--- src/rtl/vga_timing_pkg.sv ---
// Timing constants for the 640x480@60 Hz VGA path on a 100 MHz board clock.
package vga_timing_pkg;

    localparam int CLK_DIV   = 4;
    localparam int H_DISPLAY = 640;
    localparam int H_FRONT   = 16;
    localparam int H_SYNC    = 96;
    localparam int H_BACK    = 48;
    localparam int V_DISPLAY = 480;
    localparam int V_FRONT   = 10;
    localparam int V_SYNC    = 2;
    localparam int V_BACK    = 33;

    localparam int H_TOTAL = H_DISPLAY + H_FRONT + H_SYNC + H_BACK;
    localparam int V_TOTAL = V_DISPLAY + V_FRONT + V_SYNC + V_BACK;

    localparam int H_SYNC_START = H_DISPLAY + H_FRONT;
    localparam int H_SYNC_END   = H_SYNC_START + H_SYNC - 1;
    localparam int V_SYNC_START = V_DISPLAY + V_FRONT;
    localparam int V_SYNC_END   = V_SYNC_START + V_SYNC - 1;

    // Coordinates are 10 bits wide, so totals above 1024 cannot be represented.
    localparam int COORD_W = 10;

endpackage

--- src/rtl/pixel_tick_div.sv ---
// Divides the board clock down to a one-clock pixel enable every CLK_DIV clocks.
module pixel_tick_div #(
    parameter int CLK_DIV = 4
) (
    input  logic clk,
    input  logic reset,
    output logic pixel_tick
);

    localparam int              CNT_W   = (CLK_DIV > 1) ? $clog2(CLK_DIV) : 1;
    localparam logic [CNT_W-1:0] CNT_MAX = CNT_W'(CLK_DIV - 1);

    logic [CNT_W-1:0] div_cnt;

    // Free-running modulo counter; the tick is registered so it fires the cycle after the count tops out.
    always_ff @(posedge clk) begin
        if (reset) begin
            div_cnt    <= '0;
            pixel_tick <= 1'b0;
        end else begin
            pixel_tick <= (div_cnt == CNT_MAX);
            if (div_cnt == CNT_MAX) begin
                div_cnt <= '0;
            end else begin
                div_cnt <= div_cnt + CNT_W'(1);
            end
        end
    end

endmodule

--- src/rtl/vga_sync_gen.sv ---
// VGA raster timing: pixel/line counters plus registered sync, blanking and frame decodes.
module vga_sync_gen
    import vga_timing_pkg::COORD_W;
#(
    parameter int CLK_DIV   = vga_timing_pkg::CLK_DIV,
    parameter int H_DISPLAY = vga_timing_pkg::H_DISPLAY,
    parameter int H_FRONT   = vga_timing_pkg::H_FRONT,
    parameter int H_SYNC    = vga_timing_pkg::H_SYNC,
    parameter int H_BACK    = vga_timing_pkg::H_BACK,
    parameter int V_DISPLAY = vga_timing_pkg::V_DISPLAY,
    parameter int V_FRONT   = vga_timing_pkg::V_FRONT,
    parameter int V_SYNC    = vga_timing_pkg::V_SYNC,
    parameter int V_BACK    = vga_timing_pkg::V_BACK
) (
    input  logic               clk,
    input  logic               reset,
    output logic               pixel_tick,
    output logic               h_sync,
    output logic               v_sync,
    output logic               video_on,
    output logic [COORD_W-1:0] pixel_x,
    output logic [COORD_W-1:0] pixel_y,
    output logic               frame_start
);

    localparam logic [COORD_W-1:0] X_LAST   = COORD_W'(H_DISPLAY + H_FRONT + H_SYNC + H_BACK - 1);
    localparam logic [COORD_W-1:0] Y_LAST   = COORD_W'(V_DISPLAY + V_FRONT + V_SYNC + V_BACK - 1);
    localparam logic [COORD_W-1:0] X_VIS    = COORD_W'(H_DISPLAY);
    localparam logic [COORD_W-1:0] Y_VIS    = COORD_W'(V_DISPLAY);
    localparam logic [COORD_W-1:0] HS_FIRST = COORD_W'(H_DISPLAY + H_FRONT);
    localparam logic [COORD_W-1:0] HS_LAST  = COORD_W'(H_DISPLAY + H_FRONT + H_SYNC - 1);
    localparam logic [COORD_W-1:0] VS_FIRST = COORD_W'(V_DISPLAY + V_FRONT);
    localparam logic [COORD_W-1:0] VS_LAST  = COORD_W'(V_DISPLAY + V_FRONT + V_SYNC - 1);

    logic [COORD_W-1:0] x_next;
    logic [COORD_W-1:0] y_next;
    logic               frame_wrap;

    pixel_tick_div #(
        .CLK_DIV(CLK_DIV)
    ) u_tick_div (
        .clk       (clk),
        .reset     (reset),
        .pixel_tick(pixel_tick)
    );

    // Next raster position: step x on each pixel tick, step y when x wraps, flag the full-frame wrap.
    always_comb begin
        x_next     = pixel_x;
        y_next     = pixel_y;
        frame_wrap = 1'b0;
        if (pixel_tick) begin
            if (pixel_x == X_LAST) begin
                x_next = '0;
                if (pixel_y == Y_LAST) begin
                    y_next     = '0;
                    frame_wrap = 1'b1;
                end else begin
                    y_next = pixel_y + COORD_W'(1);
                end
            end else begin
                x_next = pixel_x + COORD_W'(1);
            end
        end
    end

    // Counters and decodes share one register stage, with decodes taken from the next position so nothing skews.
    always_ff @(posedge clk) begin
        if (reset) begin
            pixel_x     <= '0;
            pixel_y     <= '0;
            h_sync      <= 1'b1;
            v_sync      <= 1'b1;
            video_on    <= 1'b0;
            frame_start <= 1'b0;
        end else begin
            pixel_x     <= x_next;
            pixel_y     <= y_next;
            h_sync      <= !((x_next >= HS_FIRST) && (x_next <= HS_LAST));
            v_sync      <= !((y_next >= VS_FIRST) && (y_next <= VS_LAST));
            video_on    <= (x_next < X_VIS) && (y_next < Y_VIS);
            frame_start <= frame_wrap;
        end
    end

endmodule
--- config.mk ---
export PLATFORM = asap7
export DESIGN_NAME = vga_sync_gen
export DESIGN_NICKNAME = d
export VERILOG_FILES = /design/src/rtl/vga_timing_pkg.sv /design/src/rtl/pixel_tick_div.sv /design/src/rtl/vga_sync_gen.sv
export SDC_FILE = /design/constraint.sdc
export NUM_CORES = 1
export LEC_CHECK = 0
export BUFFER_PORTS_ARGS = -buffer_cell BUFx3_ASAP7_75t_R
export CORE_ASPECT_RATIO = 0.9
export CORE_MARGIN = 2.5
export CORE_UTILIZATION = 57
export CORNER = TC
export CTS_BUF_LIST = BUFx8_ASAP7_75t_R
export CTS_CLUSTER_SIZE = 14
export DETAILED_ROUTE_END_ITERATION = 10
export PLACE_DENSITY = 0.82
export SLEW_MARGIN = 20
export SYNTH_ARGS = -nofsm -noshare
export SYNTH_HDL_FRONTEND = slang
export SYNTH_SLANG_ARGS = --single-unit
--- constraint.sdc ---
# times in ps, capacitances in fF
create_clock -name clk -period 350 [get_ports clk]
set_input_delay 35 -clock clk [delete_from_list [all_inputs] [get_ports clk]]
set_output_delay 35 -clock clk [all_outputs]
set_load 1 [all_outputs]
==> summary.md <==
| Metric | Value |
|---|---|
| Top cells by count, synth | `INVx1 (28), DFFHQNx1 (27), NAND2x1 (10), NOR2x1 (10), OR3x1 (10)` |
| Critical path arrival | `353 ps` |
| # resized after CTS | `0` |
| Worst-margin pin slew | `131 ps` |
| Site Rows | `19` |
| Yosys top cell area share | `0.403` |
| Vias in the first global route | `1248` |
| Post-synth ARST share | `0` |
| Pleak | `23.5 nW` |
| RSZ-0062 raised after global routing | `no` |
| Final Wtd Congestion | `0.484` |
| Syn Std Cell Area | `19.5 um^2` |
| Crit path from | `pixel_x[3]$_SDFF_PP0_` |
| Post-synth cell types | `23` |
| Full die area | `118 um^2` |
| Most frequent cell after synthesis | `INVx1` |
| # hold bufs at CTS | `0` |
| Post-synth top flop | `DFFHQNx1` |
| Clk Latency, worst-skew pair | `47 ps` |
| Req. time, crit path | `392 ps` |
| Largest net degree at the start of global routing | `20` |
| CTS Buf Count | `3` |
| Main area contributors after synthesis | `DFFHQNx1 (40%), XNOR2x2 (6.6%), INVx1 (6.3%), NAND2x1 (4.5%), NOR2x1 (4.5%)` |
| # nets final | `184` |
| Wirelength per Cell | `1.69 um` |
| Final min period | `311 ps` |
| F_max | `3.22 GHz` |
| Final Skew | `roughly 2.7 ps` |
| Chip height | `10.6 um` |
| Crit-path max FO | `4` |
| Synthesis-stage register bit count | `27` |
| Vias per Instance | `6.00` |
| Sequential share of the synthesized area | `0.403` |
| Detailed router's first-iteration violation count | `23` |
| Post-synth net total | `about 160` |
| DP Cell Count | `215` |
| Initial core utilization | `0.624` |
| CP Capture Point | `video_on$_SDFF_PP0_` |
| Reg2reg end | `video_on$_SDFF_PP0_` |
| Syn Inst Count | `155` |
| Share of post-route cells with drive strength above 1 | `0.343` |
| Kind of critical path | `reg2reg` |
| CTS root buf | `BUFx8` |
| Worst min path class | `in2reg` |
| Power, Total | `0.156 mW` |
| Chip width | `11.2 um` |
| Detailed Place HPWL | `297 um` |
| Routed WL | `370 um` |
| Final Max Tran Viols | `0` |
| Final Cycle Share | `0.889` |
| Mean Syn Cell Area | `between 0.1 and 0.15 um^2` |
| Via count | `1314` |
| Number of H-tree levels | `1` |
| Worst-case reg-to-reg path depth | `5` |
| Non-filler cells, final | `219` |
| Worst vdd ir | `2.27 mV` |
| Crit start category | `flop` |
| Ant. Diodes | `0` |
| Worst r2r src | `pixel_x[3]$_SDFF_PP0_` |
| IO Count | `27` |
| Final setup viols | `0` |
| Worst-path clk slew | `about 18 ps` |
| Area grow syn2layout | `18.7%` |
| Total clock sinks | `27` |
| Reg2Reg Setup Slack | `39 ps` |
| DRC viols | `0` |
| Leading area contributor after synthesis | `DFFHQNx1` |
| Port bufs | `26` |
| Drt first pass iters | `2` |
| Relative slew slack | `0.591` |
| Fillers | `roughly 180` |
| Clock Path Buffers | `2` |
| Outcome | `complete, no violations` |
| Routed Antenna Nets | `0` |
| MaxCap Viol Count | `0` |
| Aggregate global routing overflow | `0` |
| Setup_tns | `0 ps` |
| Placeable Area | `31.3 um^2` |
| Postcts setup bufs | `0` |
| CTS tree | `done` |
| GRT Total Usage | `0.0390` |
| Yosys Warn Count | `1` |
| Pwr dens | `6710 mW/mm^2` |
| First-pass GRT wire length | `592 um` |
| CP Capture Type | `flop` |
| Endpoints failing hold | `0` |
[final cells by class]
type                            instances  area [um^2]  area share
Multi-Input combinational cell         94         9.96       0.430
Sequential cell                        27         7.87       0.340
Timing Repair Buffer                   28         2.45       0.106
Inverter                               28         1.22      0.0528
Tap cell                               38         1.11      0.0478
Clock buffer                            3        0.525      0.0226
Clock inverter                          1       0.0437     0.00189
[placed cells by master, fill, tap and decap left out]
| cell type | instances |
|---|---|
| AND2x2 | 8 |
| AND3x1 | 9 |
| DFFHQNx1 | 27 |
| AND5x1 | 1 |
| NAND2x1 | 10 |
| AO211x2 | 1 |
| OR5x1 | 5 |
| NAND3x1 | 2 |
| BUFx3 | 28 |
| OR2x2 | 5 |
| OR4x1 | 6 |
| OA211x2 | 3 |
| OR3x1 | 10 |
| OA21x2 | 4 |
| AND4x1 | 2 |
| AO21x1 | 3 |
| XOR2x2 | 2 |
| NOR3x1 | 3 |
| XNOR2x2 | 8 |
| BUFx8 | 3 |
| OAI21x1 | 2 |
| NOR2x1 | 10 |
| INVx1 | 29 |
[worst min-delay path by stage]
| stage | from | endpoint | depth (start not counted) |
|---|---|---|---|
| 2_1_floorplan | reset | pixel_y[1]$_SDFF_PP0_ | 2 |
| 3_3_place_gp | reset | pixel_y[9]$_SDFF_PP0_ | 2 |
| 3_5_place_dp | reset | pixel_y[9]$_SDFF_PP0_ | 2 |
| 4_1_cts | reset | pixel_y[9]$_SDFF_PP0_ | 2 |
| 5_1_grt | reset | pixel_y[9]$_SDFF_PP0_ | 2 |
| 6_report | reset | pixel_y[9]$_SDFF_PP0_ | 2 |
[stage by stage]
| stage | setup WS (ps) | hold slack [ps] | utilization | instance area (um^2) |
|---|---|---|---|---|
| after global routing | 32.8 | 9.92 | 0.741 | 23.2 |
| after detailed placement | 41.7 | 61.0 | 0.722 | 22.6 |
| after CTS | 40.7 | 10.1 | 0.741 | 23.2 |
| final | 39.0 | 10.9 | 0.741 | 23.2 |
| after global placement | 48.0 | 61.1 | 0.722 | 22.6 |
| after floorplan | 37.9 | 62.5 | - | 19.5 |
[metal layers]
layer / share of wire / wire length [um] / GRT usage / up-vias
M7: 0 / 0 / 0 / -
M6: 0 / 0 / 0 / 0
M5: 0.030 / 11 / 0.0132 / 0
M4: 0.11 / 42 / 0.0205 / 18
M3: 0.44 / 164 / 0.0716 / 82
M2: 0.41 / 151 / 0.0854 / 657
M1: - / - / - / 557
[kinds of logic (layout without fill, tap and decap cells)]
group                     count (synthesis)  count (layout)  synth area share
xor gates and xnor gates                 10              10            0.0822
and+or+nand+nor                          71              71             0.352
DFF                                      27              27             0.403
AOI/OAI and AO/OA                        13              13            0.0762
buffers and inverters                    34              60            0.0866
[power breakdown]
part	internal [mW]	leakage [nW]	total, mW	switching (mW)
Clock	0.0299	0.742	0.0569	0.0270
Combinational	0.00274	16.8	0.00547	0.00271
Sequential	0.0924	5.92	0.0932	0.000804
[flip-flops by register name, summed over array words and instances (netlist names)]
register               flops
v_sync                     1
pixel_y                   10
u_tick_div.div_cnt         2
frame_start                1
video_on                   1
u_tick_div.pixel_tick      1
h_sync                     1
pixel_x                   10
[critical path: stages, from the launching register on]
cell and delay (ps):
DFFHQNx1 65, OR5x1 59, OR5x1 64, OA21x2 35
OR4x1 43, OA211x2 40
(Power assumes the default switching activity.)
